File: src/rtl/io_capture.sv
// io_capture: input-side sampler for the five bus pins (logic-analyzer / sniffer mode).
// Pins are double-flop synchronized, a masked pattern trigger starts the capture, and
// samples taken at a programmable rate are queued in a FIFO that the MCU drains.
// Optional feature macro: IO_CAPTURE_TIMESTAMP_EN -- when defined, each stored sample
// carries an 11-bit tick count since the trigger in rd_data[15:5]; when undefined the
// upper rd_data bits read as zero and no timestamp is stored.
module io_capture #(
  parameter int NPINS = 5,
  parameter int DEPTH = 16
) (
  input  logic                   clk,
  input  logic                   rst,
  input  logic [NPINS-1:0]       pin_in,
  input  logic                   arm,
  input  logic                   abort,
  input  logic [15:0]            div,
  input  logic [15:0]            len,
  input  logic [NPINS-1:0]       trig_mask,
  input  logic [NPINS-1:0]       trig_val,
  input  logic                   rd_en,
  output logic [15:0]            rd_data,
  output logic                   rd_valid,
  output logic                   empty,
  output logic [$clog2(DEPTH):0] level,
  output logic                   busy,
  output logic                   done,
  output logic                   overflow
);

  localparam int AW = $clog2(DEPTH);
  localparam logic [AW:0] DEPTH_V = (AW+1)'(DEPTH);
  localparam logic [AW:0] PTR_ONE = (AW+1)'(1);

`ifdef IO_CAPTURE_TIMESTAMP_EN
  localparam int TSW = 11;
  localparam int EW  = NPINS + TSW;
`else
  localparam int EW  = NPINS;
`endif

  typedef enum logic [1:0] {
    ST_IDLE    = 2'd0,
    ST_ARMED   = 2'd1,
    ST_CAPTURE = 2'd2,
    ST_DONE    = 2'd3
  } state_t;

  state_t           state_r;
  state_t           state_nxt_s;

  logic [NPINS-1:0] sync1_r;
  logic [NPINS-1:0] samp_r;
  logic [15:0]      div_cnt_r;
  logic [15:0]      cnt_r;
  logic [AW:0]      wptr_r;
  logic [AW:0]      rptr_r;
  logic [AW:0]      wptr_nxt_s;
  logic [AW:0]      rptr_nxt_s;
  logic [AW:0]      level_nxt_s;
  logic [EW-1:0]    mem_r [DEPTH];
  logic [EW-1:0]    wr_entry_s;

  logic [AW:0]      level_r;
  logic             empty_r;
  logic             overflow_r;
  logic             busy_r;
  logic             done_r;
  logic             rd_valid_r;
  logic [15:0]      rd_data_r;
  logic             busy_nxt_s;
  logic             done_nxt_s;

  logic             active_s;
  logic             tick_s;
  logic             abort_s;
  logic             arm_s;
  logic             trig_hit_s;
  logic             wr_req_s;
  logic             full_s;
  logic             pop_s;
  logic             wr_ok_s;
  logic             drop_s;
  logic [15:0]      cnt_inc_s;
  logic             last_s;

`ifdef IO_CAPTURE_TIMESTAMP_EN
  logic [TSW-1:0]   ts_r;
  logic [TSW-1:0]   ts_wr_s;
`endif

  // Control decode: tick, trigger match, accepted arm/abort, FIFO push/pop decisions.
  always_comb begin
    active_s   = (state_r == ST_ARMED) || (state_r == ST_CAPTURE);
    tick_s     = active_s && (div_cnt_r == div);
    // abort has no effect in IDLE; elsewhere it overrides everything else this cycle
    abort_s    = abort && (state_r != ST_IDLE);
    // arm is only honoured from IDLE/DONE, and a simultaneous abort suppresses it
    arm_s      = arm && !abort && ((state_r == ST_IDLE) || (state_r == ST_DONE));
    trig_hit_s = (((samp_r ^ trig_val) & trig_mask) == {NPINS{1'b0}});
    if (state_r == ST_ARMED) begin
      wr_req_s = tick_s && trig_hit_s && !abort_s;
    end else if (state_r == ST_CAPTURE) begin
      wr_req_s = tick_s && !abort_s;
    end else begin
      wr_req_s = 1'b0;
    end
    full_s    = (level_r == DEPTH_V);
    pop_s     = rd_en && !empty_r;
    // a pop in the same cycle frees the slot the new sample goes into
    wr_ok_s   = wr_req_s && (!full_s || pop_s);
    drop_s    = wr_req_s && full_s && !pop_s;
    cnt_inc_s = cnt_r + 16'd1;
    if (state_r == ST_ARMED) begin
      last_s = (len == 16'd1);
    end else begin
      last_s = (len != 16'd0) && (cnt_inc_s == len);
    end
  end

`ifdef IO_CAPTURE_TIMESTAMP_EN
  // Timestamp of the sample being written: zero for the trigger sample, +1 per tick after.
  always_comb begin
    if (state_r == ST_CAPTURE) begin
      ts_wr_s = ts_r + 11'd1;
    end else begin
      ts_wr_s = 11'd0;
    end
    wr_entry_s = {ts_wr_s, samp_r};
  end

  // Timestamp register advances with every capture tick and restarts at the trigger.
  always_ff @(posedge clk) begin
    if (rst) begin
      ts_r <= 11'd0;
    end else if (wr_req_s) begin
      ts_r <= ts_wr_s;
    end
  end
`else
  // Without timestamps a FIFO entry is just the synchronized pin vector.
  always_comb begin
    wr_entry_s = samp_r;
  end
`endif

  // Two-stage synchronizer for the asynchronous pin inputs; samp_r is the usable sample.
  always_ff @(posedge clk) begin
    if (rst) begin
      sync1_r <= {NPINS{1'b0}};
      samp_r  <= {NPINS{1'b0}};
    end else begin
      sync1_r <= pin_in;
      samp_r  <= sync1_r;
    end
  end

  // Sample-rate divider: counts 0..div while searching/capturing, wraps on each tick.
  always_ff @(posedge clk) begin
    if (rst) begin
      div_cnt_r <= 16'd0;
    end else if (arm_s) begin
      div_cnt_r <= 16'd0;
    end else if (active_s) begin
      if (tick_s) begin
        div_cnt_r <= 16'd0;
      end else begin
        div_cnt_r <= div_cnt_r + 16'd1;
      end
    end else begin
      div_cnt_r <= 16'd0;
    end
  end

  // Number of samples taken since the trigger, including the trigger sample.
  always_ff @(posedge clk) begin
    if (rst) begin
      cnt_r <= 16'd0;
    end else if (arm_s) begin
      cnt_r <= 16'd0;
    end else if (wr_req_s && (state_r == ST_ARMED)) begin
      cnt_r <= 16'd1;
    end else if (wr_req_s) begin
      cnt_r <= cnt_inc_s;
    end
  end

  // FSM state register.
  always_ff @(posedge clk) begin
    if (rst) begin
      state_r <= ST_IDLE;
    end else begin
      state_r <= state_nxt_s;
    end
  end

  // FSM next-state logic.
  always_comb begin
    state_nxt_s = state_r;
    case (state_r)
      ST_IDLE: begin
        if (arm_s) begin
          state_nxt_s = ST_ARMED;
        end else begin
          state_nxt_s = ST_IDLE;
        end
      end
      ST_ARMED, ST_CAPTURE: begin
        if (abort_s) begin
          state_nxt_s = ST_IDLE;
        end else if (wr_req_s) begin
          if (drop_s || last_s) begin
            state_nxt_s = ST_DONE;
          end else begin
            state_nxt_s = ST_CAPTURE;
          end
        end else begin
          state_nxt_s = state_r;
        end
      end
      ST_DONE: begin
        if (abort_s) begin
          state_nxt_s = ST_IDLE;
        end else if (arm_s) begin
          state_nxt_s = ST_ARMED;
        end else begin
          state_nxt_s = ST_DONE;
        end
      end
      default: begin
        state_nxt_s = ST_IDLE;
      end
    endcase
  end

  // FSM output decode, taken from the next state so the registered flags track the state.
  always_comb begin
    busy_nxt_s = 1'b0;
    done_nxt_s = 1'b0;
    case (state_nxt_s)
      ST_ARMED:   busy_nxt_s = 1'b1;
      ST_CAPTURE: busy_nxt_s = 1'b1;
      ST_DONE:    done_nxt_s = 1'b1;
      default: begin
        busy_nxt_s = 1'b0;
        done_nxt_s = 1'b0;
      end
    endcase
  end

  // Next FIFO pointers and occupancy; arm empties the FIFO.
  always_comb begin
    if (arm_s) begin
      wptr_nxt_s = {(AW+1){1'b0}};
      rptr_nxt_s = {(AW+1){1'b0}};
    end else begin
      if (wr_ok_s) begin
        wptr_nxt_s = wptr_r + PTR_ONE;
      end else begin
        wptr_nxt_s = wptr_r;
      end
      if (pop_s) begin
        rptr_nxt_s = rptr_r + PTR_ONE;
      end else begin
        rptr_nxt_s = rptr_r;
      end
    end
    level_nxt_s = wptr_nxt_s - rptr_nxt_s;
  end

  // FIFO pointers, occupancy and empty flag.
  always_ff @(posedge clk) begin
    if (rst) begin
      wptr_r  <= {(AW+1){1'b0}};
      rptr_r  <= {(AW+1){1'b0}};
      level_r <= {(AW+1){1'b0}};
      empty_r <= 1'b1;
    end else begin
      wptr_r  <= wptr_nxt_s;
      rptr_r  <= rptr_nxt_s;
      level_r <= level_nxt_s;
      empty_r <= (level_nxt_s == {(AW+1){1'b0}});
    end
  end

  // FIFO storage; on a full push+pop the write lands in the slot being read out.
  always_ff @(posedge clk) begin
    if (!rst && wr_ok_s) begin
      mem_r[wptr_r[AW-1:0]] <= wr_entry_s;
    end
  end

  // Read port: registered data with a one-cycle valid strobe; data holds between pops.
  always_ff @(posedge clk) begin
    if (rst) begin
      rd_data_r  <= 16'd0;
      rd_valid_r <= 1'b0;
    end else begin
      rd_valid_r <= pop_s;
      if (pop_s) begin
        rd_data_r <= 16'(mem_r[rptr_r[AW-1:0]]);
      end
    end
  end

  // Sticky overflow flag and registered status flags.
  always_ff @(posedge clk) begin
    if (rst) begin
      overflow_r <= 1'b0;
      busy_r     <= 1'b0;
      done_r     <= 1'b0;
    end else begin
      busy_r <= busy_nxt_s;
      done_r <= done_nxt_s;
      if (arm_s) begin
        overflow_r <= 1'b0;
      end else if (drop_s) begin
        overflow_r <= 1'b1;
      end
    end
  end

  assign rd_data  = rd_data_r;
  assign rd_valid = rd_valid_r;
  assign empty    = empty_r;
  assign level    = level_r;
  assign busy     = busy_r;
  assign done     = done_r;
  assign overflow = overflow_r;

endmodule
File: config.mk
export PLATFORM = asap7
export DESIGN_NAME = io_capture
export DESIGN_NICKNAME = d
export VERILOG_FILES = /design/src/rtl/io_capture.sv
export SDC_FILE = /design/constraint.sdc
export NUM_CORES = 1
export LEC_CHECK = 0
export BUFFER_PORTS_ARGS = -buffer_cell BUFx3_ASAP7_75t_R
export CORE_ASPECT_RATIO = 0.75
export CORE_MARGIN = 1
export CORE_UTILIZATION = 50
export CORNER = TC
export CTS_CLUSTER_DIAMETER = 30
export DETAILED_ROUTE_END_ITERATION = 7
export PLACE_DENSITY = 0.7
export RECOVER_POWER = 100
export SLEW_MARGIN = 20
export SYNTH_ARGS = -nofsm -noshare
export SYNTH_HDL_FRONTEND = slang
export SYNTH_SLANG_ARGS = --single-unit
File: constraint.sdc
# times in ps, capacitances in fF
create_clock -name clk -period 700 [get_ports clk]
set_input_delay 70 -clock clk [delete_from_list [all_inputs] [get_ports clk]]
set_output_delay 70 -clock clk [all_outputs]
set_load 2 [all_outputs]
# Word level (Yosys, flattened, before mapping)
# Memories as Yosys holds them, arrays and structs flattened. A register that Yosys moved wholly into a read port is not among the register bits.
# Cells that the tools add are included.
[classes] n_addsub=5 multipliers=0 n_div=0 n_lt_le_gt_ge=0 n_eq_ne=10 shifts=0 n_mux=20 bitwise=3 n_reduce_logical=35
[ops] operator="adder 16 x 1 -> 16 bit (second input constant)" n=2
[ops] operator="equality test 16 bit" n=2
[ops] operator="2-to-1 mux 5 bit" n=4
[ops] operator="equality test 16 x 1 -> 1 bit (second input constant)" n=1
[ops] operator="nonzero test 16 bit" n=1
[ops] operator="logical AND 1 bit" n=14
[ops] operator="2-to-1 mux 1 bit" n=11
[ops] operator="adder 5 x 1 -> 5 bit (second input constant)" n=2
[ops] operator="zero test 5 bit" n=2
[ops] operator="equality test 2 bit (second input constant)" n=4
[ops] operator="2-to-1 mux 2 bit" n=4
[ops] operator="zero test 1 bit" n=6
[ops] operator="case mux 2 bit (3 select lines)" n=1
[ops] operator="OR reduction 2 bit" n=3
[ops] operator="bitwise AND 5 bit" n=1
[ops] operator="equality test 5 bit (second input constant)" n=1
[ops] operator="subtractor 5 bit" n=1
[ops] operator="XOR 5 bit" n=1
[ops] operator="equality test 2 x 1 -> 1 bit (second input constant)" n=2
[ops] operator="logical OR 1 bit" n=4
[ops] operator="nonzero test 2 bit" n=2
[ops] operator="OR reduction 4 bit" n=1
[ops] operator="OR reduction 3 bit" n=1
[ops] operator="zero test 2 bit" n=1
[ops] operator="inverter 1 bit" n=1
[totals] regBits=64 latchBits=0 mem_bits_rw=80 rom_bits=0 in_bits=52 out_inout_bits=26 memories=1
[memory_table] name="mem_r" words=16 word_bits=5 rd=1 rd_clocked_by_memory_dff=1 write_ports=1 line_no="60" source="logic [EW-1:0] mem_r [DEPTH];"

# Depth between registers and ports, before layout
# Gate-level depths: netlist (run 1).
[depth] depth_word=16 ltp_mapped=16

# Worst setup path before layout (run 1)
# Ideal clock, no wire load.
[synth_timing] path_type="reg-to-reg" from="register div_cnt_r[5]" to="register empty_r (netlist: empty)" setup_time_ps=20.9 t_arrival_ps=550.8 required_time_ps=679.1 slack_ps=128.2 stages_incl_launch_ff=16 path_buffers=1 period_less_slack_ps=571.8 path_cell_list="DFFHQNx1 -> XNOR2x1 -> OR4x1 -> OR2x2 -> OR5x1 -> BUFx3 -> OR3x1 -> XNOR2x2 -> NAND2x1 -> FAx1 -> AND3x1 -> AND5x1 -> AO221x1 -> AO221x1 -> AO221x1 -> AND5x1"
[synth_between] elab_chain_len=10 elab_cells_between_ends=12
[synth_rtl] element="start: declaration" line_no="53" source="logic [15:0] div_cnt_r;"
[synth_rtl] element="start signal: assignment" line_no="167" source="div_cnt_r <= div_cnt_r + 16'd1;"
[synth_rtl] element="equality test 16 bit (*)" line_no="94" source="tick_s = active_s && (div_cnt_r == div);"
[synth_rtl] element="logical AND 1 bit (*)" line_no="94"
[synth_rtl] element="logical AND 1 bit (on tied branches)" line_no="103, 101"
[synth_rtl] element="2-to-1 mux 1 bit or logical AND 1 bit (tied branches)" line_no="102, 101"
[synth_rtl] element="2-to-1 mux 1 bit (*)" line_no="100" source="if (state_r == ST_ARMED) begin"
[synth_rtl] element="logical AND 1 bit (*)" line_no="110" source="wr_ok_s = wr_req_s && (!full_s || pop_s);"
[synth_rtl] element="2-to-1 mux 5 bit (*)" line_no="256" source="if (wr_ok_s) begin"
[synth_rtl] element="2-to-1 mux 5 bit (*)" line_no="252" source="if (arm_s) begin"
[synth_rtl] element="subtractor 5 bit (*)" line_no="267" source="level_nxt_s = wptr_nxt_s - rptr_nxt_s;"
[synth_rtl] element="zero test 5 bit (*)" line_no="281" source="empty_r <= (level_nxt_s == {(AW+1){1'b0}});"
[synth_rtl] element="end signal: assignment" line_no="281"
[synth_rtl] element="end: declaration" line_no="64" source="logic empty_r;"
# Every way passes the cells marked *; elsewhere a longest branch is shown, timed or not.
# A chain may end at the register's enable or synchronous reset.

# Final worst setup path (run 1)
[layout_timing] from="register div_cnt_r[0]" to="register empty_r (netlist: empty)"
# The elaborated chain is that of the path after synthesis.

==> results of run 1 <==
area by class of cell:
| cell class | instances | area [µm²] | area share (%) |
|---|---|---|---|
| Clock buffer | 25 | 4.48 | 3.49 |
| Multi-Input combinational cell | 617 | 66.4 | 51.8 |
| Timing Repair Buffer | 80 | 6.66 | 5.20 |
| Inverter | 77 | 3.37 | 2.63 |
| Sequential cell | 149 | 43.4 | 33.9 |
| Tie cell | 11 | 0.481 | 0.375 |
| Clock inverter | 6 | 0.467 | 0.364 |
| Tap cell | 98 | 2.86 | 2.23 |
flip-flops by register name, summed over array words and instances, names as in the netlist:
register   cells
samp_r         5
cnt_r         16
div_cnt_r     16
sync1_r        5
rptr_r         5
rd_data        5
state_r        2
mem_r         80
wptr_r         5
done           1
level          5
rd_valid       1
empty          1
busy           1
overflow       1
per-stage QoR:
stage               worst slack, ps  hold WS, ps  instances  cell area [µm²]  utilization, %
floorplan                       128         48.9        921              120               -
global placement                116         49.0       1027              123            52.5
detailed placement              112         49.2       1027              123            52.5
CTS                             119       0.0191       1058              128            54.6
global route                    104         14.5       1063              128            54.5
finish                          120         21.7       1063              128            54.5
layout by cell type (no fill, tap or decap), types with 31 or more instances in the layout:
| master | count |
|---|---|
| AND2x2_ASAP7_75t_R | 57 |
| AND3x1_ASAP7_75t_R | 55 |
| AOI21x1_ASAP7_75t_R | 66 |
| BUFx3_ASAP7_75t_R | 57 |
| DFFHQNx1_ASAP7_75t_R | 149 |
| INVx1_ASAP7_75t_R | 77 |
| NAND2x1_ASAP7_75t_R | 84 |
| NOR2x1_ASAP7_75t_R | 38 |
| OA211x2_ASAP7_75t_R | 50 |
| OA21x2_ASAP7_75t_R | 45 |
| OR3x1_ASAP7_75t_R | 41 |
| XNOR2x2_ASAP7_75t_R | 31 |
per-layer routing:
| metal | up-vias | global-route usage [%] | share of wire, % |
|---|---|---|---|
| M3 | 478 | 15.1 | 40 |
| M2 | 4386 | 26.9 | 47 |
| M7 | - | 0 | 0 |
| M4 | 64 | 2.58 | 11 |
| M6 | 0 | 0 | 0 |
| M1 | 3130 | - | - |
| M5 | 0 | 2.70 | 2.7 |
power breakdown:
group	total, mW	internal (mW)	switching [mW]
sequential	0.269	0.264	0.00526
combinational	0.107	0.0551	0.0514
clock	0.229	0.132	0.0975
logic make-up (layout without fill, tap and decap cells):
family | Yosys count | after routing | synth area share [%]
buffers and inverters | 144 | 188 | 7.43
xor gates and xnor gates | 67 | 67 | 9.19
AOI/OAI and AO/OA | 204 | 204 | 19.8
and+or+nand+nor | 344 | 344 | 26.7
other | 1 | 11 | 0.0367
DFF | 149 | 149 | 36.5
adders and majority gates | 2 | 2 | 0.343
worst max-delay path by stage:
stage                            end  cells after the start
global route        empty$_SDFF_PP1_                     14
global placement    empty$_SDFF_PP1_                     15
floorplan           empty$_SDFF_PP1_                     15
finish              empty$_SDFF_PP1_                     14
CTS                 empty$_SDFF_PP1_                     14
detailed placement  empty$_SDFF_PP1_                     15
worst reg2reg max path: stages (launching register included):
cell                  delay [ps]
DFFHQNx1_ASAP7_75t_R          73
XNOR2x2_ASAP7_75t_R           46
OR4x1_ASAP7_75t_R             44
NOR2x1_ASAP7_75t_R            23
AND4x1_ASAP7_75t_R            63
AO21x1_ASAP7_75t_R            32
NAND2x1_ASAP7_75t_R           12
AND3x1_ASAP7_75t_R            22
FAx1_ASAP7_75t_R              47
AND3x1_ASAP7_75t_R            36
AND5x1_ASAP7_75t_R            41
AO221x1_ASAP7_75t_R           26
AO221x1_ASAP7_75t_R           23
AO221x1_ASAP7_75t_R           32
AND5x1_ASAP7_75t_R            43
repair_timing:
action | in CTS | in global routing
hold endpoints to repair | 0 | 5
hold buffers | 0 | 5
endpoints found under the setup margin | 0 | 0
==> insert_results.sql, run 1 <==
INSERT INTO impl_metrics (metric_group, metric, value, unit) VALUES
('outcome', 'run_status', 'finished, final reports clean', ''),
('timing', 'min_period_over_period', '82.9', '%'),
('timing', 'achievable-frequency', '1720', 'MHz'),
('timing', 'finalMaxSlewViolations', '0', ''),
('setup_path', 'cpMostUsedCell', 'AO221x1_ASAP7_75t_R', ''),
('setup_path', 'worst_ep_required_time', '769', 'ps'),
('synthesis', 'synth.top_cells.by_area', 'DFFHQNx1_ASAP7_75t_R (36%), AOI21x1_ASAP7_75t_R (6.5%), NAND2x1_ASAP7_75t_R (6.2%)', ''),
('global_route', 'grt_max_degree', '65', ''),
('cts', 'clk_transition_reported_paths', '16', 'ps'),
('cts', 'root_buffer', 'BUFx4_ASAP7_75t_R', ''),
('power', 'total_power', '0.605', 'mW'),
('timing', 'rsz0062_at_grt', 'false', ''),
('setup_path', 'worst_path_buf_inv', '0', ''),
('setup_path', 'timing.critical_path.slowest_stage_cell', 'DFFHQNx1_ASAP7_75t_R', ''),
('drt', 'drt_first_iter_violations', '333', ''),
('setup_path', 'reg2reg_from', 'div_cnt_r[0]$_SDFF_PP0_', ''),
('floorplanning', 'rows', '49', ''),
('floorplanning', 'ioPinCount', '78', ''),
('job', 'timing.max_cap.violations', '0', ''),
('cts', 'ctsHtreeMaxLevel', '4', ''),
('setup_path', 'setup_crit_path_kind', 'register to register', ''),
('drt', 'drt_wirelength', '2.34', 'mm'),
('timing', 'slew_headroom', '5.10', '%'),
('power', 'leakagePower', '124', 'nW'),
('setup_path', 'worstSetupStartpointType', 'register', ''),
('global_route', 'overflow', '0', ''),
('setup_path', 'rrSetupSlack', '120', 'ps'),
('timing', 'finalWorstPathRequiredPeriod', '580', 'ps'),
('setup_path', 'max_stage_delay_on_crit_path', '73', 'ps'),
('cts', 'cts_max_path_buffers', '2', ''),
('cts', 'ctsResizeCount', '0', ''),
('setup_path', 'cpLargestDelayFamily', 'simple AND/OR/NAND/NOR gates', ''),
('synthesis', 'async_reset_ff_share', '0', '%'),
('setup_path', 'cp-startpoint', 'div_cnt_r[0]$_SDFF_PP0_', ''),
('synthesis', 'yosys_register_bits', '149', ''),
('layout', 'diodes', '0', ''),
('global_route', 'grtUsageTotal', '9.56', '%'),
('drt', 'drt-wirelength-per-cell', '2.20', 'µm'),
('floorplanning', 'core_region_area', '235', 'µm²'),
('setup_path', 'worst_ep_arrival_time', '650', 'ps'),
('layout', 'areaGrowthSynthToFinish', '7.60', '%'),
('layout', 'layout.filler_cells', '1221', ''),
('synthesis', 'synthesis.instances', '911', ''),
('cts', 'cts_made_buffers', '17', ''),
('global_route', 'grt_first_pass_wirelength', '3.61', 'mm'),
('floorplanning', 'die_x', '19.8', 'µm'),
('synthesis', 'synth-warning-count', '1', ''),
('setup_path', 'r2r_depth', '14', ''),
('floorplanning', 'die-area', '305', 'µm²'),
('power', 'power.density', '4720', 'nW/µm²'),
('setup_path', 'crit_path_cell_trace', 'XNOR2x2, OR4x1, NOR2x1, AND4x1, AO21x1, NAND2x1, AND3x1, FAx1, AND3x1, AND5x1, AO221x1, AO221x1, AO221x1, AND5x1', ''),
('power', 'irDropWorstVdd', '1.45', 'mV'),
('drt', 'wl_m2', '1.09', 'mm'),
('cts', 'post_cts_repair_timing_setup_buffer_count', '0', ''),
('synthesis', 'seq_area_frac_synth', '36.5', '%'),
('setup_path', 'worstReg2RegEnd', 'empty$_SDFF_PP1_', ''),
('timing', 'worst-slew-pin-transition', '304', 'ps'),
('worst_hold_path', 'worstHoldPathType', 'input pin to register', ''),
('drt', 'routed-wl-m4', '248', 'µm'),
('synthesis', 'synthesis.area_per_instance', '0.131', 'µm²'),
('timing', 'finClkSkew', '8.06', 'ps'),
('drt', 'drc', '0', ''),
('placed_design', 'port-buffer-count', '66', ''),
('synthesis', 'synth_top_flop_cell', 'DFFHQNx1_ASAP7_75t_R', ''),
('synthesis', 'post-synth-top-area-fraction', '36.5', '%'),
('layout', 'final_net_count', '1007', ''),
('drt', 'number_of_detailed_routing_iterations_run_before_antenna_repair', '4', ''),
('synthesis', 'yosys.cell_count.top_type', 'DFFHQNx1_ASAP7_75t_R', ''),
('drt', 'drt-vias-per-instance', '7.58', ''),
('drt', 'sum_of_m3_wire_segment_lengths_after_detailed_routing', '931', 'µm'),
('floorplanning', 'initial_core_util', '50.7', '%');
(Power assumes the default switching activity.)
==> inputs of run 2 (changes only) <==
PLACE_DENSITY = 0.73   (was 0.7)
clock period = 485 ps   (was 700 ps; I/O delays follow)
==> insert_results.sql, run 2 (synthesis results as in run 1) <==
INSERT INTO impl_metrics (metric_group, metric, value, unit) VALUES
('drt', 'detailroute.via_count', '8317', ''),
('layout', 'diodes', '0', ''),
('floorplanning', 'die_y', '15.4', 'µm'),
('placed_design', 'post-place-cells', '1073', ''),
('power', 'leakagePower', '135', 'nW'),
('timing', 'fin_ws', '-30.8', 'ps'),
('timing', 'report.final.setup_viol', '2', ''),
('global_route', 'overflow', '0', ''),
('timing', 'finalMaxSlewViolations', '81', ''),
('power', 'total_power', '0.950', 'mW'),
('timing', 'worst-slew-pin-transition', '377', 'ps'),
('cts', 'cts_made_buffers', '17', ''),
('setup_path', 'setup_crit_path_kind', 'register to register', ''),
('layout', 'layout.cell_area.non_filler', '134', 'µm²'),
('placed_design', 'place_area', '128', 'µm²'),
('layout', 'commonest_non_fill_non_tap_cells_in_the_layout', 'DFFHQNx1_ASAP7_75t_R (148), BUFx3_ASAP7_75t_R (98), NAND2x1_ASAP7_75t_R (84), INVx1_ASAP7_75t_R (77), AOI21x1_ASAP7_75t_R (66)', ''),
('floorplanning', 'rows', '49', ''),
('timing', 'hold_viol', '0', ''),
('drt', 'final_antenna_net_count', '0', ''),
('timing', 'finClkSkew', '9.64', 'ps'),
('setup_path', 'worst_ep_arrival_time', '587', 'ps'),
('timing', 'rsz0062_at_grt', 'true', ''),
('outcome', 'run_status', 'finished, violations left', ''),
('drt', 'drt-wirelength-per-cell', '2.11', 'µm'),
('floorplanning', 'die_x', '19.8', 'µm'),
('job', 'timing.max_cap.violations', '0', ''),
('outcome', 'violations_in_the_final_reports', 'max-slew violations, negative setup slack', ''),
('setup_path', 'worstSetupStartpointType', 'register', ''),
('global_route', 'grt_first_pass_wirelength', '3.65', 'mm'),
('drt', 'drt_first_iter_violations', '226', ''),
('setup_path', 'rrSetupSlack', '-31', 'ps'),
('setup_path', 'critPathMaxFanout', '3', ''),
('drt', 'drc', '0', ''),
('cts', 'root_buffer', 'BUFx4_ASAP7_75t_R', ''),
('layout', 'fraction_of_final_layout_cells_with_drive_strength_greater_than_1', '38.8', '%'),
('global_route', 'first_global_vias', '7346', ''),
('layout', 'final_core_utilization', '57.1', '%'),
('drt', 'number_of_detailed_routing_iterations_run_before_antenna_repair', '4', ''),
('placed_design', 'detailed_place_hpwl', '1.70', 'mm'),
('timing', 'holdWs', '5.88', 'ps'),
('cts', 'ctsHtreeMaxLevel', '4', ''),
('cts', 'clock_tree_from_tritoncts', 'built', ''),
('layout', 'final_net_count', '1063', ''),
('global_route', 'grt_max_degree', '81', ''),
('layout', 'layout_commonest_cell', 'DFFHQNx1_ASAP7_75t_R', ''),
('timing', 'achievable-frequency', '1940', 'MHz'),
('setup_path', 'worst_ep_required_time', '556', 'ps'),
('timing', 'min_period_over_period', '106', '%'),
('placed_design', 'port-buffer-count', '66', ''),
('layout', 'largest_reg_flops', '80', ''),
('floorplanning', 'initial_core_util', '50.7', '%'),
('layout', 'areaGrowthSynthToFinish', '12.7', '%'),
('placed_design', 'gp_congestion', '0.585', ''),
('power', 'irDropWorstVdd', '2.41', 'mV'),
('cts', 'clk_latency', '90', 'ps'),
('drt', 'drt-vias-per-instance', '7.43', ''),
('cts', 'cts_max_path_buffers', '2', ''),
('drt', 'drt_wirelength', '2.36', 'mm'),
('layout', 'layout.filler_cells', '1201', ''),
('cts', 'clk_transition_reported_paths', '16', 'ps'),
('worst_hold_path', 'worstHoldPathType', 'input pin to register', ''),
('layout', 'post_layout_nonfiller_instances', '1120', ''),
('cts', 'ctsResizeCount', '0', ''),
('timing', 'finalWorstPathRequiredPeriod', '516', 'ps'),
('cts', 'cts.sink_count', '149', ''),
('floorplanning', 'core_region_area', '235', 'µm²'),
('timing', 'slew_headroom', '-17.8', '%'),
('setup_path', 'timing.critical_path.to_type', 'register', ''),
('floorplanning', 'die-area', '305', 'µm²'),
('power', 'power.density', '7070', 'nW/µm²'),
('floorplanning', 'ioPinCount', '78', ''),
('global_route', 'grtUsageTotal', '9.64', '%');
==> run 2: changes by cell type in the layout (fill, tap and decap cells not counted), sizes merged <==
cell	before	now
BUF	105	161
INV	83	84
==> run 2: critical path, cell delays in order, from the launching register on <==
cell                  delay, ps
DFFHQNx1_ASAP7_75t_R         60
XNOR2x1_ASAP7_75t_R          26
OR4x1_ASAP7_75t_R            43
OR2x2_ASAP7_75t_R            28
OR5x1_ASAP7_75t_R            46
OR3x1_ASAP7_75t_R            39
XNOR2x2_ASAP7_75t_R          35
NAND2x1_ASAP7_75t_R          13
FAx1_ASAP7_75t_R             29
AND3x1_ASAP7_75t_R           29
AND5x1_ASAP7_75t_R           36
AO221x1_ASAP7_75t_R          25
AO221x1_ASAP7_75t_R          22
AO221x1_ASAP7_75t_R          31
AND5x1_ASAP7_75t_R           37
==> run 2: path summary, 6_finish.rpt <==
| path | to | from | depth (start not counted) |
|---|---|---|---|
| setup / recovery | empty$_SDFF_PP1_ | div_cnt_r[15]$_SDFF_PP0_ | 14 |
| hold / removal | busy$_SDFF_PP0_ | abort | 3 |
| setup reg to reg | empty$_SDFF_PP1_ | div_cnt_r[15]$_SDFF_PP0_ | 14 |
| hold reg to reg | samp_r[4]$_SDFF_PP0_ | sync1_r[4]$_SDFF_PP0_ | 1 |
==> run 2: cell type report <==
| type | instances | area [µm²] | share of cell area, % |
|---|---|---|---|
| well taps | 98 | 2.86 | 2.13 |
| repair buffers | 136 | 11.3 | 8.45 |
| tie cells | 11 | 0.481 | 0.358 |
| clock buffers | 25 | 5.58 | 4.16 |
| clock inverters | 7 | 0.569 | 0.424 |
| flip-flops and latches | 149 | 43.5 | 32.4 |
| inverters | 77 | 3.37 | 2.51 |
| multi-input cells | 617 | 66.6 | 49.6 |
==> run 2: metal layers <==
layer | global-route usage (%) | wire [µm] | vias up
M1 | - | - | 3240
M2 | 24.9 | 993 | 4495
M3 | 16.4 | 993 | 513
M4 | 3.69 | 311 | 69
M5 | 2.50 | 61 | 0
M6 | 0 | 0 | 0
M7 | 0 | 0 | -
==> run 2: repair_timing <==
| item | 4_1_cts | 5_1_grt |
|---|---|---|
| setup buffers | 4 | 0 |
| setup endpoints to repair | 2 | 2 |
| pin swaps | 5 | 2 |
| endpoints found under the hold margin | 12 | 0 |
| hold buffers | 11 | 0 |
==> run 2: stage by stage <==
| stage | setup slack, ps | setup TNS (ps) |
|---|---|---|
| 3_5_place_dp | -39.7 | -72.7 |
| 2_1_floorplan | -76.9 | -143 |
| 4_1_cts | -28.7 | -50.0 |
| 3_3_place_gp | -38.5 | -69.2 |
| 5_1_grt | -44.0 | -85.4 |
| 6_report | -30.8 | -57.0 |
==> run 2: power by group <==
group | switching (mW) | internal [mW] | total (mW)
Sequential | 0.00621 | 0.380 | 0.386
Clock | 0.150 | 0.249 | 0.399
Combinational | 0.0774 | 0.0872 | 0.165
==> inputs of run 3 (changes only) <==
CORE_ASPECT_RATIO = 0.8   (was 0.75)
==> insert_results.sql, run 3 (synthesis results as in run 1) <==
INSERT INTO impl_metrics (metric_group, metric, value, unit) VALUES
('outcome', 'run_status', 'finished, violations left', ''),
('outcome', 'violations_in_the_final_reports', 'max-slew violations, negative setup slack', ''),
('setup_path', 'timing.critical_path.to_type', 'register', ''),
('power', 'power.clock.fraction', '42.7', '%'),
('drt', 'number_of_detailed_routing_iterations_run_before_antenna_repair', '4', ''),
('placed_design', 'post-place-ws', '-41.7', 'ps'),
('cts', 'cts.sink_count', '149', ''),
('setup_path', 'worst_ep_arrival_time', '581', 'ps'),
('timing', 'slew_headroom', '-12.8', '%'),
('global_route', 'grtUsagem4', '2.71', '%'),
('floorplanning', 'die_x', '19.3', 'µm'),
('layout', 'final_net_count', '1065', ''),
('global_route', 'grt_use_m2', '24.5', '%'),
('floorplanning', 'ioPinCount', '78', ''),
('global_route', 'gr-max-usage-layer', 'M2', ''),
('worst_hold_path', 'worstHoldPathType', 'input pin to register', ''),
('layout', 'diodes', '0', ''),
('floorplanning', 'die_y', '15.8', 'µm'),
('global_route', 'global_route.usage.m3', '17.2', '%'),
('job', 'timing.max_cap.violations', '0', ''),
('layout', 'final_core_utilization', '58.0', '%'),
('cts', 'cts_made_buffers', '17', ''),
('placed_design', 'gp_congestion', '0.577', ''),
('placed_design', 'port-buffer-count', '66', ''),
('layout', 'largest_reg_flops', '80', ''),
('drt', 'drt_wirelength', '2.33', 'mm'),
('timing', 'achievable-frequency', '1960', 'MHz'),
('cts', 'clk_transition_reported_paths', '16', 'ps'),
('cts', 'ctsResizeCount', '0', ''),
('layout', 'areaGrowthSynthToFinish', '13.2', '%'),
('floorplanning', 'initial_core_util', '51.2', '%'),
('power', 'switching_power_summed_over_all_nets', '0.230', 'mW'),
('layout', 'commonest_non_fill_non_tap_cells_in_the_layout', 'DFFHQNx1_ASAP7_75t_R (148), BUFx3_ASAP7_75t_R (98), NAND2x1_ASAP7_75t_R (84), INVx1_ASAP7_75t_R (77), AOI21x1_ASAP7_75t_R (66)', ''),
('placed_design', 'detailed_place_hpwl', '1.66', 'mm'),
('timing', 'finClkSkew', '5.43', 'ps'),
('floorplanning', 'core_region_area', '233', 'µm²'),
('power', 'pwr-share-seq', '40.3', '%'),
('timing', 'hold_viol', '0', ''),
('drt', 'detailroute.via_count', '8240', ''),
('drt', 'final_antenna_net_count', '0', ''),
('timing', 'rsz0062_at_grt', 'true', ''),
('layout', 'fraction_of_final_layout_cells_with_drive_strength_greater_than_1', '39.1', '%'),
('timing', 'min_period_over_period', '105', '%'),
('layout', 'layout_commonest_cell', 'DFFHQNx1_ASAP7_75t_R', ''),
('cts', 'cts_max_path_buffers', '2', ''),
('timing', 'fin_setup_tns', '-45.8', 'ps'),
('setup_path', 'worstSetupStartpointType', 'register', ''),
('global_route', 'grt_max_degree', '81', ''),
('setup_path', 'rrSetupSlack', '-26', 'ps'),
('timing', 'worst-slew-pin-transition', '361', 'ps'),
('setup_path', 'worst_ep_required_time', '555', 'ps'),
('global_route', 'grtUsageTotal', '9.58', '%'),
('power', 'netSwitchingFraction', '24.0', '%'),
('global_route', 'first_global_vias', '7560', ''),
('timing', 'finalWorstPathRequiredPeriod', '511', 'ps'),
('setup_path', 'critPathMaxFanout', '3', ''),
('power', 'irDropWorstVdd', '2.29', 'mV'),
('cts', 'ctsHtreeMaxLevel', '4', ''),
('cts', 'root_buffer', 'BUFx4_ASAP7_75t_R', ''),
('floorplanning', 'die-area', '304', 'µm²'),
('drt', 'drt-vias-per-instance', '7.33', ''),
('global_route', 'overflow', '0', ''),
('power', 'fraction_of_power_consumed_by_combinational_cells', '16.9', '%'),
('drt', 'drc', '0', ''),
('global_route', 'grt_first_pass_wirelength', '3.67', 'mm'),
('timing', 'finalMaxSlewViolations', '81', ''),
('setup_path', 'setup_crit_path_kind', 'register to register', ''),
('timing', 'report.final.setup_viol', '2', ''),
('timing', 'fin_ws', '-26.2', 'ps'),
('power', 'cellInternalPower', '0.728', 'mW'),
('power', 'leakagePower', '135', 'nW'),
('cts', 'clock_tree_from_tritoncts', 'built', ''),
('power', 'power.density', '7100', 'nW/µm²'),
('drt', 'drt_first_iter_violations', '187', ''),
('cts', 'clk_latency', '85', 'ps'),
('floorplanning', 'rows', '50', ''),
('drt', 'drt-wirelength-per-cell', '2.07', 'µm');
[run 3: path summary, 6_finish.rpt]
check                           cells past startpoint              endpoint                     start
worst max-delay path                               14      empty$_SDFF_PP1_  div_cnt_r[13]$_SDFF_PP0_
worst min-delay path                                3       busy$_SDFF_PP0_                     abort
worst max register to register                     14      empty$_SDFF_PP1_  div_cnt_r[13]$_SDFF_PP0_
worst min register to register                      1  samp_r[2]$_SDFF_PP0_     sync1_r[2]$_SDFF_PP0_
[run 3: final cells by class]
type	count	area, µm²
Clock buffer	27	5.90
Inverter	77	3.37
Sequential cell	149	43.5
Tap cell	100	2.92
Multi-Input combinational cell	617	66.6
Clock inverter	5	0.656
Timing Repair Buffer	138	11.5
Tie cell	11	0.481
Fill cell	1215	97.7
[run 3: worst max-delay path, cell delays in order (launching register included)]
cell and delay [ps]:
DFFHQNx1_ASAP7_75t_R 59, XNOR2x1_ASAP7_75t_R 26, OR4x1_ASAP7_75t_R 42, OR2x2_ASAP7_75t_R 29
OR5x1_ASAP7_75t_R 44, OR3x1_ASAP7_75t_R 40, XNOR2x2_ASAP7_75t_R 35, NAND2x1_ASAP7_75t_R 12
FAx1_ASAP7_75t_R 29, AND3x1_ASAP7_75t_R 28, AND5x1_ASAP7_75t_R 36, AO221x1_ASAP7_75t_R 25
AO221x1_ASAP7_75t_R 22, AO221x1_ASAP7_75t_R 31, AND5x1_ASAP7_75t_R 37
[run 3: layer usage]
layer | up-vias | routed length [µm]
M1 | 3250 | -
M2 | 4488 | 1010
M3 | 444 | 1030
M4 | 58 | 230
M5 | 0 | 56
M6 | 0 | 0
M7 | - | 0
[run 3: stage by stage]
step	area (µm²)	instances	power (mW)	hold slack, ps
floorplan	120	921	0.518	48.9
global placement	128	1074	0.561	49.0
detailed placement	128	1074	0.561	49.5
CTS	135	1122	0.964	3.97
global route	135	1124	0.979	1.90
finish	135	1124	0.958	7.14
[run 3: power groups by stage]
stage | registers [mW] | clock network (mW) | logic [mW]
2_1_floorplan | 0.397 | 0 | 0.121
3_3_place_gp | 0.398 | 0 | 0.163
3_5_place_dp | 0.398 | 0 | 0.163
4_1_cts | 0.386 | 0.412 | 0.166
5_1_grt | 0.386 | 0.424 | 0.170
6_report | 0.386 | 0.409 | 0.162
[run 3: repair_timing]
item,in CTS,in global routing
endpoints found under the setup margin,2,2
setup buffers,5,2
hold endpoints to repair,12,0
pin swaps,6,4
hold buffers,11,0
